==> config.mk <==
export PLATFORM = ihp-sg13g2
export DESIGN_NAME = mem_access_unit
export DESIGN_NICKNAME = d
export VERILOG_FILES = /design/src/rtl/mem_access_unit.sv
export SDC_FILE = /design/constraint.sdc
export NUM_CORES = 1
export LEC_CHECK = 0
export BUFFER_PORTS_ARGS = -buffer_cell sg13g2_buf_2
export CAP_MARGIN = 25
export CORE_MARGIN = 20
export CORE_UTILIZATION = 45
export DETAILED_ROUTE_END_ITERATION = 7
export PLACE_DENSITY = 0.78
export SLEW_MARGIN = 10
export SYNTH_ARGS = -nofsm -noshare
export SYNTH_HDL_FRONTEND = slang
export SYNTH_SLANG_ARGS = --single-unit
==> constraint.sdc <==
create_clock -name clk -period 1.2 [get_ports clk]
set_input_delay 0.06 -clock clk [delete_from_list [all_inputs] [get_ports clk]]
set_output_delay 0.06 -clock clk [all_outputs]
set_load 0.02 [all_outputs]
==> src/rtl/mem_access_unit.sv <==
// Load/store stage between the multicycle control FSM and a single-port word memory.
// Checks legality/alignment, drives a req/ready bus with lane strobes, extends loads.
module mem_access_unit #(
    parameter int TIMEOUT = 16,
    parameter int CNT_W   = 5
) (
    input  logic        clk,
    input  logic        rst,
    input  logic        start,
    input  logic        MemWrite,
    input  logic [2:0]  MemOp,
    input  logic [31:0] addr,
    input  logic [31:0] wdata,
    output logic        mem_req,
    output logic        mem_we,
    output logic [31:0] mem_addr,
    output logic [3:0]  mem_wstrb,
    output logic [31:0] mem_wdata,
    input  logic        mem_ready,
    input  logic [31:0] mem_rdata,
    output logic [31:0] ReadData,
    output logic        done,
    output logic        busy,
    output logic        err
);

    localparam bit             TO_EN     = (TIMEOUT != 0);
    localparam logic [CNT_W-1:0] CNT_LIMIT = CNT_W'((TIMEOUT == 0) ? 0 : TIMEOUT - 1);

    typedef enum logic [1:0] {IDLE, REQ, DONE} state_t;

    state_t           state, state_nxt;
    logic             we_q;
    logic [2:0]       op_q;
    logic [1:0]       off_q;
    logic [CNT_W-1:0] cnt;
    logic             err_q;
    logic [3:0]       wstrb_q;
    logic [31:0]      addr_q, wdata_q, rdata_q;

    logic             legal;
    logic [3:0]       st_strb;
    logic [31:0]      st_data;
    logic             timeout_hit;
    logic [31:0]      ld_shift;
    logic [15:0]      ld_half;
    logic [31:0]      ld_data;

    // Legality and alignment of the incoming request
    always_comb begin
        legal = 1'b0;
        case (MemOp)
            3'b000:  legal = 1'b1;
            3'b001:  legal = ~addr[0];
            3'b010:  legal = (addr[1:0] == 2'b00);
            3'b100:  legal = ~MemWrite;
            3'b101:  legal = ~MemWrite & ~addr[0];
            default: legal = 1'b0;
        endcase
    end

    always_comb begin
        st_strb = 4'b1111;
        st_data = wdata;
        case (MemOp[1:0])
            2'b00: begin
                st_strb = 4'b0001 << addr[1:0];
                st_data = {4{wdata[7:0]}};
            end
            2'b01: begin
                st_strb = 4'b0011 << {addr[1], 1'b0};
                st_data = {2{wdata[15:0]}};
            end
            default: begin
                st_strb = 4'b1111;
                st_data = wdata;
            end
        endcase
        if (!MemWrite)
            st_strb = 4'b0000;
    end

    assign timeout_hit = TO_EN && (cnt == CNT_LIMIT);

    // Load lane extraction from the returned word
    assign ld_shift = mem_rdata >> {off_q, 3'b000};
    assign ld_half  = off_q[1] ? mem_rdata[31:16] : mem_rdata[15:0];

    always_comb begin
        case (op_q)
            3'b000:  ld_data = {{24{ld_shift[7]}}, ld_shift[7:0]};
            3'b001:  ld_data = {{16{ld_half[15]}}, ld_half};
            3'b100:  ld_data = {24'h0, ld_shift[7:0]};
            3'b101:  ld_data = {16'h0, ld_half};
            default: ld_data = mem_rdata;
        endcase
    end

    always_ff @(posedge clk or negedge rst) begin
        if (!rst)
            state <= IDLE;
        else
            state <= state_nxt;
    end

    always_comb begin
        state_nxt = state;
        case (state)
            IDLE: if (start) state_nxt = legal ? REQ : DONE;
            REQ:  if (mem_ready || timeout_hit) state_nxt = DONE;
            DONE: state_nxt = IDLE;
            default: state_nxt = IDLE;
        endcase
    end

    always_ff @(posedge clk or negedge rst) begin
        if (!rst) begin
            we_q    <= 1'b0;
            op_q    <= 3'b000;
            off_q   <= 2'b00;
            cnt     <= '0;
            err_q   <= 1'b0;
            wstrb_q <= 4'b0000;
            addr_q  <= 32'h0;
            wdata_q <= 32'h0;
            rdata_q <= 32'h0;
        end else begin
            case (state)
                IDLE: if (start) begin
                    we_q    <= MemWrite;
                    op_q    <= MemOp;
                    off_q   <= addr[1:0];
                    addr_q  <= {addr[31:2], 2'b00};
                    wdata_q <= st_data;
                    wstrb_q <= st_strb;
                    err_q   <= ~legal;
                    cnt     <= '0;
                end
                REQ: begin
                    if (mem_ready) begin
                        err_q <= 1'b0;
                        if (!we_q)
                            rdata_q <= ld_data;
                    end else if (timeout_hit) begin
                        err_q <= 1'b1;
                    end else begin
                        cnt <= cnt + 1'b1;
                    end
                end
                DONE: cnt <= '0;
                default: cnt <= '0;
            endcase
        end
    end

    // All outputs decode flops only; mem_ready never reaches mem_req combinationally
    always_comb begin
        mem_req   = (state == REQ);
        mem_we    = mem_req & we_q;
        mem_wstrb = mem_req ? wstrb_q : 4'b0000;
        mem_addr  = addr_q;
        mem_wdata = wdata_q;
        ReadData  = rdata_q;
        done      = (state == DONE);
        busy      = (state != IDLE);
        err       = done & err_q;
    end

endmodule
# After elaboration in Yosys (flattened, before gate mapping)
# Index checks and enable logic that the tools add are counted.
dict set report word_totals {
  reg_bits 112
  latchBits 0
  ram_bits 0
  mem_bits_ro 0
  in_bits 104
  output_inout_bits 105
  mem_count 0
}
dict set report op_classes {
  n_addsub 1
  mul 0
  div_mod_pow 0
  order_cmp 0
  eq_ne 16
  shifts 3
  n_mux 19
  bitwise 7
  reduce_logical 13
}
# operator count
set op_table {}
lappend op_table {{32-bit one-hot mux with 4 select lines} 1}
lappend op_table {{32-bit one-hot mux with 2 select lines} 1}
lappend op_table {{32-bit by 5-bit right shift with 8-bit output} 1}
lappend op_table {{16-bit two-way mux} 1}
lappend op_table {{5-bit two-way mux} 3}
lappend op_table {{3-bit equality test, second input constant} 4}
lappend op_table {{5-bit one-hot mux with 2 select lines} 1}
lappend op_table {{3-bit AND reduction} 3}
lappend op_table {{4-bit two-way mux} 2}
lappend op_table {{4-bit one-hot mux with 2 select lines} 1}
lappend op_table {{3-bit by 1-bit equality test with 1-bit output, second input constant} 2}
lappend op_table {{2-bit logical NOT} 3}
lappend op_table {{3-bit logical NOT} 2}
lappend op_table {{2-bit two-way mux} 3}
lappend op_table {{2-bit inequality test, second input constant} 3}
lappend op_table {{5-bit by 1-bit adder with 5-bit output, second input constant} 1}
lappend op_table {{5-bit by 4-bit equality test with 1-bit output, second input constant} 1}
lappend op_table {{1-bit one-hot mux with 5 select lines} 1}
lappend op_table {{2-bit by 1-bit equality test with 1-bit output, second input constant} 2}
lappend op_table {{1-bit inverter} 4}
lappend op_table {{2-bit one-hot mux with 2 select lines} 1}
lappend op_table {{2-bit AND reduction} 2}
lappend op_table {{2-bit nonzero test} 2}
lappend op_table {{1-bit by 2-bit << shifter with 4-bit output, first input constant} 1}
lappend op_table {{other kinds (9)} 13}

# Depth between registers and ports, before layout
# Gate-level depths: netlist of the first run.
dict set report depth {
  word_depth 6
  ltp_mapped 7
  ltp_nobuf 5
}

# Least setup slack after synthesis of the first run
# No wires, ideal clock.
dict set report synth_path {
  path_kind {flip-flop to flip-flop}
  start {reg off_q[1]}
  end {reg rdata_q[22] (netlist: ReadData[22])}
  setup_time_ps 126
  t_arrival_ps 872
  path_slack_ps 202
  stages_incl_launch_ff 8
  path_cell_list {dfrbpq_1 -> buf_8 -> mux2_1 -> and2_1 -> o21ai_1 -> buf_2 -> buf_4 -> nand3_1}
}
dict set report synth_between {
  elab_chain_cells 2
}
# item line
set synth_rtl {}
lappend synth_rtl {{start, declared} 35} ;# logic [1:0] off_q;
lappend synth_rtl {{start signal, assigned} 132} ;# off_q <= addr[1:0];
lappend synth_rtl {{32-bit by 5-bit right shift with 8-bit output or 16-bit two-way mux (tied branches)} {86, 87}}
lappend synth_rtl {{32-bit one-hot mux with 4 select lines *} 90} ;# case (op_q)
lappend synth_rtl {{end signal, assigned} 143} ;# rdata_q <= ld_data;
lappend synth_rtl {{end, declared} 39} ;# logic [31:0] addr_q, wdata_q, rdata_q;
# Mark *: on every way between the ends. The rest lies on a longest branch, timed or not.
# A chain may end at the register's enable or synchronous reset.

# Worst setup path in the final report of the first run
dict set report layout_path {
  start {reg state[0]}
  end {reg rdata_q[13] (netlist: ReadData[13])}
}
dict set report layout_between {
  elab_chain_cells 2
}
# item line
set layout_rtl {}
lappend layout_rtl {{start, declared} 32} ;# state_t state, state_nxt;
lappend layout_rtl {{start signal, assigned} 103} ;# state <= state_nxt;
lappend layout_rtl {{2-bit by 1-bit equality test with 1-bit output} 128} ;# case (state)
lappend layout_rtl {{3-bit AND reduction (no source line)} -}
# Every way passes these cells.

==> report_table.html, run 1 <==
<table>
<tr><th>Metric</th><th>Value</th></tr>
<tr><th colspan="2">Status</th></tr>
<tr><td>Outcome</td><td>finished, violations left</td></tr>
<tr><td>Failing checks</td><td>fanout limit</td></tr>
<tr><th colspan="2">Logic synthesis</th></tr>
<tr><td>Share of Yosys cell area claimed by the top area cell type</td><td>0.568</td></tr>
<tr><td>Number of warning messages in the yosys log</td><td>1</td></tr>
<tr><td>Primary FF master, synth</td><td>sg13g2_dfrbpq_1</td></tr>
<tr><td>Largest area contributor in the synthesized netlist</td><td>sg13g2_dfrbpq_1</td></tr>
<tr><td>Synthesized netlist cell count</td><td>between 500 and 600</td></tr>
<tr><td>Number of synthesized register bits</td><td>112</td></tr>
<tr><td>Unique cell type count in the Yosys netlist</td><td>27</td></tr>
<tr><td>Post-synth design cell area</td><td>9660 um^2</td></tr>
<tr><td>Top area cells in the synthesized netlist</td><td>sg13g2_dfrbpq_1 57%, sg13g2_mux2_1 13%, sg13g2_nand3_1 3.9%</td></tr>
<tr><td>Post-synthesis sequential area ratio</td><td>0.568</td></tr>
<tr><td>Average cell area after synthesis</td><td>slightly below 20 um^2</td></tr>
<tr><td>Dominant cell by count in the synthesized netlist</td><td>sg13g2_dfrbpq_1</td></tr>
<tr><td>Synth top cells by count</td><td>112 x sg13g2_dfrbpq_1, 69 x sg13g2_mux2_1, 41 x sg13g2_nand3_1, 39 x sg13g2_o21ai_1, 38 x sg13g2_nand2_1</td></tr>
<tr><th colspan="2">Placement</th></tr>
<tr><td>Instance count after placement with tap cells included</td><td>roughly 740</td></tr>
<tr><td>Post-detailed-placement cell area</td><td>11800 um^2</td></tr>
<tr><td>Worst-case setup slack after placement</td><td>between 1 and 1.5 ps</td></tr>
<tr><td>Number of buffers added on ports</td><td>a little over 200</td></tr>
<tr><td>DP HPWL</td><td>19.3 mm</td></tr>
<tr><td>RePlAce Congestion</td><td>0.613</td></tr>
<tr><th colspan="2">Clock network</th></tr>
<tr><td>Clock-pin slew reported for the worst setup and hold paths after clock tree synthesis</td><td>30 ps</td></tr>
<tr><td>Sink Count</td><td>112</td></tr>
<tr><td>TritonCTS clock tree</td><td>done</td></tr>
<tr><td>CTS HTree Levels</td><td>4</td></tr>
<tr><td>Clock tree root driver cell</td><td>sg13g2_buf_8</td></tr>
<tr><td>Max Buffers Root-to-Sink</td><td>2</td></tr>
<tr><td>Total CTS buffers</td><td>17</td></tr>
<tr><td>Worst-Skew Late Latency</td><td>300 ps</td></tr>
<tr><th colspan="2">Die</th></tr>
<tr><td>Full die area</td><td>34800 um^2</td></tr>
<tr><td>Placeable core region</td><td>21000 um^2</td></tr>
<tr><td>IO Pins</td><td>around 210</td></tr>
<tr><td>Starting utilization of the core area</td><td>0.461</td></tr>
<tr><td>Site Rows</td><td>38</td></tr>
<tr><td>Height of the die</td><td>187 um</td></tr>
<tr><td>Horiz. Die Dim</td><td>approximately 190 um</td></tr>
<tr><td>Tapcell count</td><td>0</td></tr>
<tr><th colspan="2">Global route</th></tr>
<tr><td>Initial antenna violation count</td><td>0</td></tr>
<tr><td>GRT Metal2 Usage</td><td>0.238</td></tr>
<tr><td>Number of global-route vias before repair</td><td>5229</td></tr>
<tr><td>Metal3 usage</td><td>0.156</td></tr>
<tr><td>Metal4 track utilization from global routing</td><td>0.00536</td></tr>
<tr><td>Global routing usage summed across all routing layers</td><td>0.0976</td></tr>
<tr><td>Leftover overflow at the end of global routing</td><td>0</td></tr>
<tr><td>Largest net degree at the start of global routing</td><td>17</td></tr>
<tr><td>Most Crowded Layer GR</td><td>Metal2</td></tr>
<tr><td>Global-route wire length before repair</td><td>37.7 mm</td></tr>
<tr><th colspan="2">Timing</th></tr>
<tr><td>Pins over their fanout limit</td><td>1</td></tr>
<tr><td>Worst rel slew slack</td><td>0.907</td></tr>
<tr><td>Post-route setup TNS</td><td>0 ps</td></tr>
<tr><td>Minimum setup slack in the final design</td><td>74.6 ps</td></tr>
<tr><td>Crit path time final</td><td>1130 ps</td></tr>
<tr><td>Worst hold slack</td><td>13.2 ps</td></tr>
<tr><td>Final Hold Fails</td><td>0</td></tr>
<tr><td># setup viols final</td><td>0</td></tr>
<tr><td>Final setup skew</td><td>5.23 ps</td></tr>
<tr><td>Worst Max-Slew Pin Slew</td><td>233 ps</td></tr>
<tr><td>Final critical-path share of the clock period</td><td>0.938</td></tr>
<tr><td>Max Fclk</td><td>0.889 GHz</td></tr>
<tr><td>Slew Limit Fails</td><td>0</td></tr>
<tr><th colspan="2">Route</th></tr>
<tr><td>Antenna Nets Post-Route</td><td>0</td></tr>
<tr><td>Final wirelength</td><td>25.5 mm</td></tr>
<tr><td>DR DRC count</td><td>0</td></tr>
<tr><td>TritonRoute pass-1 iters</td><td>4</td></tr>
<tr><td>Via density</td><td>5.98</td></tr>
<tr><td>Mean routed wirelength per cell</td><td>between 30 and 40 um</td></tr>
<tr><td>Initial drt markers</td><td>363</td></tr>
<tr><td>Vias after detailed routing</td><td>5024</td></tr>
<tr><th colspan="2">Worst setup path</th></tr>
<tr><td>Setup Crit Path Kind</td><td>reg -&gt; reg</td></tr>
<tr><td>Register-to-register setup slack</td><td>between 70 and 80 ps</td></tr>
<tr><td>CP required</td><td>between 1000 and 1500 ps</td></tr>
<tr><td>Largest fanout of any net on the critical path</td><td>8</td></tr>
<tr><td>Crit start category</td><td>flip-flop</td></tr>
<tr><td>Cell with the largest stage delay on the worst path</td><td>sg13g2_dfrbpq_1</td></tr>
<tr><td>Setup crit end kind</td><td>flip-flop</td></tr>
<tr><td>Number of buffer and inverter stages on the critical path</td><td>1</td></tr>
<tr><td>Reg2reg start</td><td>state[0]$_DFFE_PN0P_</td></tr>
<tr><td>CP Data Arrival Time</td><td>around 1300 ps</td></tr>
<tr><td>Worst r2r path cells</td><td>5</td></tr>
<tr><td>Terminus of the critical flop-to-flop path</td><td>ReadData[13]$_DFFE_PN0P_</td></tr>
<tr><td>Critical path's top delay family</td><td>simple AND/OR/NAND/NOR gates</td></tr>
<tr><td>Cell breakdown of the critical path</td><td>nand3b_1 -&gt; or2_2 -&gt; a221oi_1 -&gt; buf_2 -&gt; a22oi_1</td></tr>
<tr><td>Biggest cell delay along the critical path</td><td>~230 ps</td></tr>
<tr><th colspan="2">Finish</th></tr>
<tr><td>Fraction of layout cells with a size suffix above 1</td><td>0.304</td></tr>
<tr><td>Antenna cells</td><td>0</td></tr>
<tr><td>Layout Cell Area excl Fill</td><td>about 14000 um^2</td></tr>
<tr><td>Area added between synthesis and finish</td><td>43.6%</td></tr>
<tr><td>Utilization of the core after routing</td><td>0.662</td></tr>
<tr><td>Final nets</td><td>946</td></tr>
<tr><td>Post-route non-filler standard cell count</td><td>840</td></tr>
<tr><th colspan="2">Worst hold path</th></tr>
<tr><td>Critical hold path startpoint</td><td>mem_rdata[17]</td></tr>
<tr><td>Hold Path Stages</td><td>3</td></tr>
<tr><td>Worst Hold Endpoint</td><td>ReadData[17]$_DFFE_PN0P_</td></tr>
<tr><td>Class of the most critical hold timing path</td><td>in -&gt; reg</td></tr>
<tr><th colspan="2">Power and ir drop</th></tr>
<tr><td>Worst supply voltage drop on vdd</td><td>0.00660 V</td></tr>
<tr><td>Power Density</td><td>969 nW/um^2</td></tr>
<tr><td>Pwr Total</td><td>~13 mW</td></tr>
<tr><td>Static Leak</td><td>577 nW</td></tr>
<tr><th colspan="2">Run</th></tr>
<tr><td>Maxcap violations</td><td>0</td></tr>
</table>
-- worst max-delay path by stage --
stage                         startpoint                        to  slack, ps  cells after the start
finish              state[0]$_DFFE_PN0P_  ReadData[13]$_DFFE_PN0P_         70                      5
global placement    state[0]$_DFFE_PN0P_  ReadData[13]$_DFFE_PN0P_        100                      5
floorplan           off_q[1]$_DFFE_PN0P_  ReadData[22]$_DFFE_PN0P_        200                      7
detailed placement  state[0]$_DFFE_PN0P_  ReadData[13]$_DFFE_PN0P_          1                      5
CTS                 state[0]$_DFFE_PN0P_  ReadData[13]$_DFFE_PN0P_       0.02                      5
global route        state[0]$_DFFE_PN0P_  ReadData[13]$_DFFE_PN0P_        -20                      5
-- area by class of cell --
| type | count | area [um^2] |
|---|---|---|
| clock buffer | 17 | 749 |
| timing repair buffer | 361 | 3820 |
| multi-input combinational | 328 | 3690 |
| fill | 940 | 7090 |
| tie | 2 | 14.5 |
| inverter | 20 | 111 |
| sequential | 112 | 5490 |
-- repair_timing --
| item | CTS | global route |
|---|---|---|
| setup endpoints to repair | 0 | 31 |
| hold endpoints to repair | 78 | 0 |
| hold buffers | 77 | 0 |
| setup buffers | 0 | 2 |
| resized for setup | 0 | 8 |
-- metal layers --
layer / vias up / wire (um) / part of all wire
Metal1: 2520 / - / -
Metal2: 2327 / 12900 / 0.50
Metal3: 177 / 11700 / 0.46
Metal4: 0 / 985 / 0.039
Metal5: - / 0 / 0
-- sequential cells by signal, indices dropped and copies added, names as in the netlist --
| name | count |
|---|---|
| ReadData | 32 |
| mem_wdata | 32 |
| mem_addr | 30 |
| cnt | 5 |
| wstrb_q | 4 |
| op_q | 3 |
| off_q | 2 |
| state | 2 |
| err_q | 1 |
| we_q | 1 |
-- cell usage in the layout (no fill, tap or decap) --
master                count
sg13g2_o21ai_1           39
sg13g2_buf_8              4
sg13g2_nand4_1            1
sg13g2_mux2_1            69
sg13g2_or2_1              2
sg13g2_a221oi_1          11
sg13g2_or3_1              2
sg13g2_tielo              2
sg13g2_and2_1             9
sg13g2_nor2_1            17
sg13g2_dlygate4sd3_1     77
sg13g2_or2_2              1
sg13g2_buf_1             49
sg13g2_buf_2            226
sg13g2_nand3b_1           1
sg13g2_nor2b_1           29
sg13g2_dfrbpq_1         112
sg13g2_nor3_1             7
sg13g2_inv_1             19
sg13g2_buf_4              6
sg13g2_a22oi_1           18
sg13g2_nor4_1             3
sg13g2_nand2_1           38
sg13g2_a21o_1            17
sg13g2_nor2b_2            1
sg13g2_buf_16            16
sg13g2_inv_2              1
sg13g2_nand3_1           41
sg13g2_a21oi_1           18
sg13g2_nand2b_1           2
sg13g2_and3_1             2
-- power breakdown --
| part | switching (mW) | total [mW] | internal, mW |
|---|---|---|---|
| Sequential | 0.484 | 7.07 | 6.58 |
| Combinational | 1.80 | 3.37 | 1.57 |
| Clock | 1.01 | 3.00 | 1.99 |
| Total | 3.29 | 13.4 | 10.1 |
-- worst register-to-register path, delay by kind of cell, from the launching register on --
family	cells	stage delay (ps)
and+or+nand+nor	2	390
DFF	1	230
AOI/OAI and AO/OA	2	200
buffers and inverters	1	170
-- cell families (layout without fill, tap and decap cells) --
group,after synthesis,count (layout),synth area share
buffers and inverters,60,398,0.0498
and+or+nand+nor,156,156,0.139
muxes,69,69,0.130
other,1,2,0.000751
AOI/OAI and AO/OA,103,103,0.113
DFF,112,112,0.568
(Power assumes the default switching activity.)
==> inputs of run 2 (changes only) <==
--- a/config.mk
+++ b/config.mk
@@ -5,6 +5,7 @@
 export SDC_FILE = /design/constraint.sdc
 export NUM_CORES = 1
 export LEC_CHECK = 0
+export ABC_AREA = 1
 export BUFFER_PORTS_ARGS = -buffer_cell sg13g2_buf_2
 export CAP_MARGIN = 25
 export CORE_MARGIN = 20
==> run 2 against run 1 <==
The flow still finishes with violations (fanout limit). Worst setup slack got worse by 8.3 ps. Via count increased by 7.8%. Sequential share of layout area increased by 0.081 points. Clock skew decreased by 1.1 ps. Power increased by 19%. Wire length increased by 7.0%. Sequential power increased by 14%. Clock-buffer cell count unchanged. First-iteration DRC count increased by 31%. Hold slack improved by 7.3 ps. Final cell count increased by 8.2%. Register-to-register slack about the same. Critical path type is now in -> reg. Largest cell class unchanged.
==> report_table.html, run 2 <==
<table>
<tr><th>Metric</th><th>Value</th></tr>
<tr><th colspan="2">Status</th></tr>
<tr><td>Outcome</td><td>finished, violations left</td></tr>
<tr><td>Failing checks</td><td>fanout limit</td></tr>
<tr><th colspan="2">Die</th></tr>
<tr><td>IO Pins</td><td>209 (unchanged)</td></tr>
<tr><td>Full die area</td><td>34400 um^2 (-1.2%)</td></tr>
<tr><td>Height of the die</td><td>185 um (-0.60%)</td></tr>
<tr><td>Horiz. Die Dim</td><td>185 um (-0.60%)</td></tr>
<tr><td>Placeable core region</td><td>20300 um^2 (-3.3%)</td></tr>
<tr><td>Starting utilization of the core area</td><td>0.469 (+0.00834)</td></tr>
<tr><td>Tapcell count</td><td>0 (unchanged)</td></tr>
<tr><td>Site Rows</td><td>37 (-2.6%)</td></tr>
<tr><th colspan="2">Timing</th></tr>
<tr><td>Final Hold Fails</td><td>0 (unchanged)</td></tr>
<tr><td>Final setup skew</td><td>4.17 ps (-1.06 ps)</td></tr>
<tr><td>Worst Max-Slew Pin Slew</td><td>253 ps (+20.5 ps)</td></tr>
<tr><td>Worst rel slew slack</td><td>0.899 (-0.00818)</td></tr>
<tr><td>Post-route setup TNS</td><td>0 ps (unchanged)</td></tr>
<tr><td>Crit path time final</td><td>1130 ps (+8.34 ps)</td></tr>
<tr><td>Slew Limit Fails</td><td>0 (unchanged)</td></tr>
<tr><td>Final critical-path share of the clock period</td><td>0.945 (+0.00695)</td></tr>
<tr><td># setup viols final</td><td>0 (unchanged)</td></tr>
<tr><td>Pins over their fanout limit</td><td>1 (unchanged)</td></tr>
<tr><td>Max Fclk</td><td>0.882 GHz (-0.74%)</td></tr>
<tr><th colspan="2">Finish</th></tr>
<tr><td>Area added between synthesis and finish</td><td>45.5%</td></tr>
<tr><td>Layout fillers</td><td>865 (-8.0%)</td></tr>
<tr><td>Most frequent cells in the layout</td><td>224 x sg13g2_buf_2, 111 x sg13g2_dfrbpq_1, 78 x sg13g2_a21oi_1, 78 x sg13g2_dlygate4sd3_1, 77 x sg13g2_nand2_1</td></tr>
<tr><td>Utilization of the core after routing</td><td>0.683 (+0.0212)</td></tr>
<tr><td>Fraction of layout cells with a size suffix above 1</td><td>0.299 (-0.00434)</td></tr>
<tr><td>Flip-flop and latch area</td><td>5490 um^2 (about the same)</td></tr>
<tr><td>Area used by multi-input combinational logic</td><td>3360 um^2 (-8.8%)</td></tr>
<tr><td>Antenna cells</td><td>0 (unchanged)</td></tr>
<tr><td>Most common cell after layout, fill and taps aside</td><td>sg13g2_buf_2</td></tr>
<tr><td>Final nets</td><td>1015 (+7.3%)</td></tr>
<tr><th colspan="2">Placement</th></tr>
<tr><td>Number of buffers added on ports</td><td>206 (unchanged)</td></tr>
<tr><td>DP HPWL</td><td>19.6 mm (+1.5%)</td></tr>
<tr><td>RePlAce Congestion</td><td>0.620 (+1.2%)</td></tr>
<tr><th colspan="2">Worst setup path</th></tr>
<tr><td>Biggest cell delay along the critical path</td><td>380 ps (+150 ps)</td></tr>
<tr><td>Setup Crit Path Kind</td><td>in -&gt; reg</td></tr>
<tr><td>Cell breakdown of the critical path</td><td>dlygate4sd3_1 -&gt; buf_2 -&gt; inv_2 -&gt; nand2_2 -&gt; buf_1 -&gt; o21ai_1 -&gt; a221oi_1 -&gt; a21oi_1</td></tr>
<tr><td>Setup crit end kind</td><td>flip-flop</td></tr>
<tr><td>Crit start category</td><td>input pin</td></tr>
<tr><td>Largest fanout of any net on the critical path</td><td>8 (unchanged)</td></tr>
<tr><td>CP Data Arrival Time</td><td>1300 ps (about the same)</td></tr>
<tr><td>Cell with the largest stage delay on the worst path</td><td>sg13g2_dlygate4sd3_1</td></tr>
<tr><td>CP required</td><td>1360 ps (about the same)</td></tr>
<tr><th colspan="2">Clock network</th></tr>
<tr><td>Worst-Skew Late Latency</td><td>300 ps (about the same)</td></tr>
<tr><td>Max Buffers Root-to-Sink</td><td>2 (unchanged)</td></tr>
<tr><td>TritonCTS clock tree</td><td>done</td></tr>
<tr><td>Clock tree root driver cell</td><td>sg13g2_buf_8</td></tr>
<tr><td>Sink Count</td><td>112 (unchanged)</td></tr>
<tr><td>Total CTS buffers</td><td>17 (unchanged)</td></tr>
<tr><td>CTS HTree Levels</td><td>4 (unchanged)</td></tr>
<tr><td>Clock-pin slew reported for the worst setup and hold paths after clock tree synthesis</td><td>30 ps (about the same)</td></tr>
<tr><th colspan="2">Global route</th></tr>
<tr><td>Number of global-route vias before repair</td><td>5550 (+6.1%)</td></tr>
<tr><td>Global routing usage summed across all routing layers</td><td>0.103 (+0.00542)</td></tr>
<tr><td>Metal4 track utilization from global routing</td><td>0.00237 (-0.00299)</td></tr>
<tr><td>GRT Metal2 Usage</td><td>0.254 (+0.0161)</td></tr>
<tr><td>Initial antenna violation count</td><td>0 (unchanged)</td></tr>
<tr><td>Global-route wire length before repair</td><td>39.5 mm (+4.6%)</td></tr>
<tr><td>Largest net degree at the start of global routing</td><td>17 (unchanged)</td></tr>
<tr><td>Metal3 usage</td><td>0.166 (+0.00915)</td></tr>
<tr><td>Most Crowded Layer GR</td><td>Metal2</td></tr>
<tr><td>Leftover overflow at the end of global routing</td><td>0 (unchanged)</td></tr>
<tr><th colspan="2">Route</th></tr>
<tr><td>DR DRC count</td><td>0 (unchanged)</td></tr>
<tr><td>TritonRoute pass-1 iters</td><td>5 (+1)</td></tr>
<tr><td>Sum of Metal3 wire segment lengths after detailed routing</td><td>12.3 mm (+5.1%)</td></tr>
<tr><td>Via density</td><td>5.96 (-0.34%)</td></tr>
<tr><td>Final wirelength</td><td>27.3 mm (+7.0%)</td></tr>
<tr><td>Routed wire length on Metal4</td><td>1.49 mm (+51%)</td></tr>
<tr><td>Mean routed wirelength per cell</td><td>30.0 um (-1.2%)</td></tr>
<tr><td>Vias after detailed routing</td><td>5418 (+7.8%)</td></tr>
<tr><td>Antenna Nets Post-Route</td><td>0 (unchanged)</td></tr>
<tr><td>Sum of routed wire segments on Metal2</td><td>13.5 mm (+5.0%)</td></tr>
<tr><td>Initial drt markers</td><td>476 (+31%)</td></tr>
<tr><th colspan="2">Logic synthesis</th></tr>
<tr><td>Unique cell type count in the Yosys netlist</td><td>27 (unchanged)</td></tr>
<tr><td>Top area cells in the synthesized netlist</td><td>sg13g2_dfrbpq_1 58%, sg13g2_a21oi_1 7.4%, sg13g2_mux2_1 6.7%</td></tr>
<tr><td>Dominant cell by count in the synthesized netlist</td><td>sg13g2_dfrbpq_1</td></tr>
<tr><td>Number of synthesized register bits</td><td>112 (unchanged)</td></tr>
<tr><td>Synth top cells by count</td><td>112 x sg13g2_dfrbpq_1, 78 x sg13g2_a21oi_1, 77 x sg13g2_nand2_1, 62 x sg13g2_inv_1, 52 x sg13g2_nor2_1</td></tr>
<tr><td>Post-synth design cell area</td><td>9510 um^2 (-1.5%)</td></tr>
<tr><td>Synthesized netlist cell count</td><td>558 (+11%)</td></tr>
<tr><td>Primary FF master, synth</td><td>sg13g2_dfrbpq_1</td></tr>
<tr><td>Largest area contributor in the synthesized netlist</td><td>sg13g2_dfrbpq_1</td></tr>
<tr><td>Average cell area after synthesis</td><td>17.0 um^2 (-12%)</td></tr>
<tr><td>Share of Yosys cell area claimed by the top area cell type</td><td>0.577 (+0.00880)</td></tr>
<tr><td>Number of warning messages in the yosys log</td><td>1 (unchanged)</td></tr>
<tr><td>Post-synthesis sequential area ratio</td><td>0.577 (+0.00880)</td></tr>
<tr><th colspan="2">Power and ir drop</th></tr>
<tr><td>Power Density</td><td>1160 nW/um^2 (+19%)</td></tr>
<tr><td>Static Leak</td><td>538 nW (-6.7%)</td></tr>
<tr><td>Pwr Total</td><td>16.0 mW (+19%)</td></tr>
<tr><td>Worst supply voltage drop on vdd</td><td>0.0315 V (+380%)</td></tr>
<tr><th colspan="2">Worst hold path</th></tr>
<tr><td>Class of the most critical hold timing path</td><td>in -&gt; reg</td></tr>
<tr><th colspan="2">Run</th></tr>
<tr><td>Maxcap violations</td><td>0 (unchanged)</td></tr>
</table>
-- run 2: stage by stage --
| stage | hold slack, ps | worst slack [ps] | instance area (um^2) | cells |
|---|---|---|---|---|
| final | 20.4 | 66.3 | 13800 | 909 |
| after floorplan | 157 | 217 | 9520 | 559 |
| after global routing | 6.55 | -12.4 | 13800 | 909 |
| after global placement | 238 | 98.4 | 11700 | 810 |
| after detailed placement | 245 | -42.0 | 11700 | 811 |
| after CTS | 1.68 | 14.6 | 13800 | 905 |
-- run 2: path summary, 6_finish.rpt --
kind,from,to,slack [ps],cells past startpoint
max in group asynchronous,rst,mem_addr[14]$_DFFE_PN0P_,730,3
min in group asynchronous,rst,ReadData[8]$_DFFE_PN0P_,90,2
max reg2reg,state[1]$_DFFE_PN0P_,mem_addr[7]$_DFFE_PN0P_,80,5
max,MemOp[1],mem_wdata[29]$_DFFE_PN0P_,70,8
min reg2reg,ReadData[7]$_DFFE_PN0P_,ReadData[7]$_DFFE_PN0P_,300,2
min,mem_rdata[31],ReadData[31]$_DFFE_PN0P_,20,3
-- run 2: layout make-up --
type	instances	share of cell area
inverters	67	0.0277
tie cells	2	0.00105
clock buffers	17	0.0541
multi-input cells	349	0.243
flip-flops and latches	112	0.396
repair buffers	362	0.278
-- run 2: kinds of logic after synthesis --
| group | synth area share |
|---|---|
| simple gates | 0.141 |
| buf+inv | 0.0704 |
| compound gates | 0.144 |
| other cells | 0.000763 |
| flops | 0.577 |
| mux | 0.0668 |
-- run 2: worst max-delay path: cells and delay by family --
family          cells  cell delay [ps]
simple gates        1              140
buf+inv             4              770
compound gates      3              320
-- run 2: routing by layer --
layer   vias to the layer above  part of all wire
Metal5                        -            0.0013
Metal1                     2641                 -
Metal4                       10             0.055
Metal2                     2528              0.49
Metal3                      239              0.45
-- run 2: report_power, final --
group / internal, mW / switching [mW]
combinational: 2.06 / 2.91
sequential: 7.36 / 0.690
clock: 2.00 / 1.01
-- run 2: timing repair --
item,in CTS,in global routing
pin swaps,0,2
endpoints found under the hold margin,81,1
endpoints found under the setup margin,15,38
resized for setup,10,12
hold buffers,77,1
setup buffers,0,3
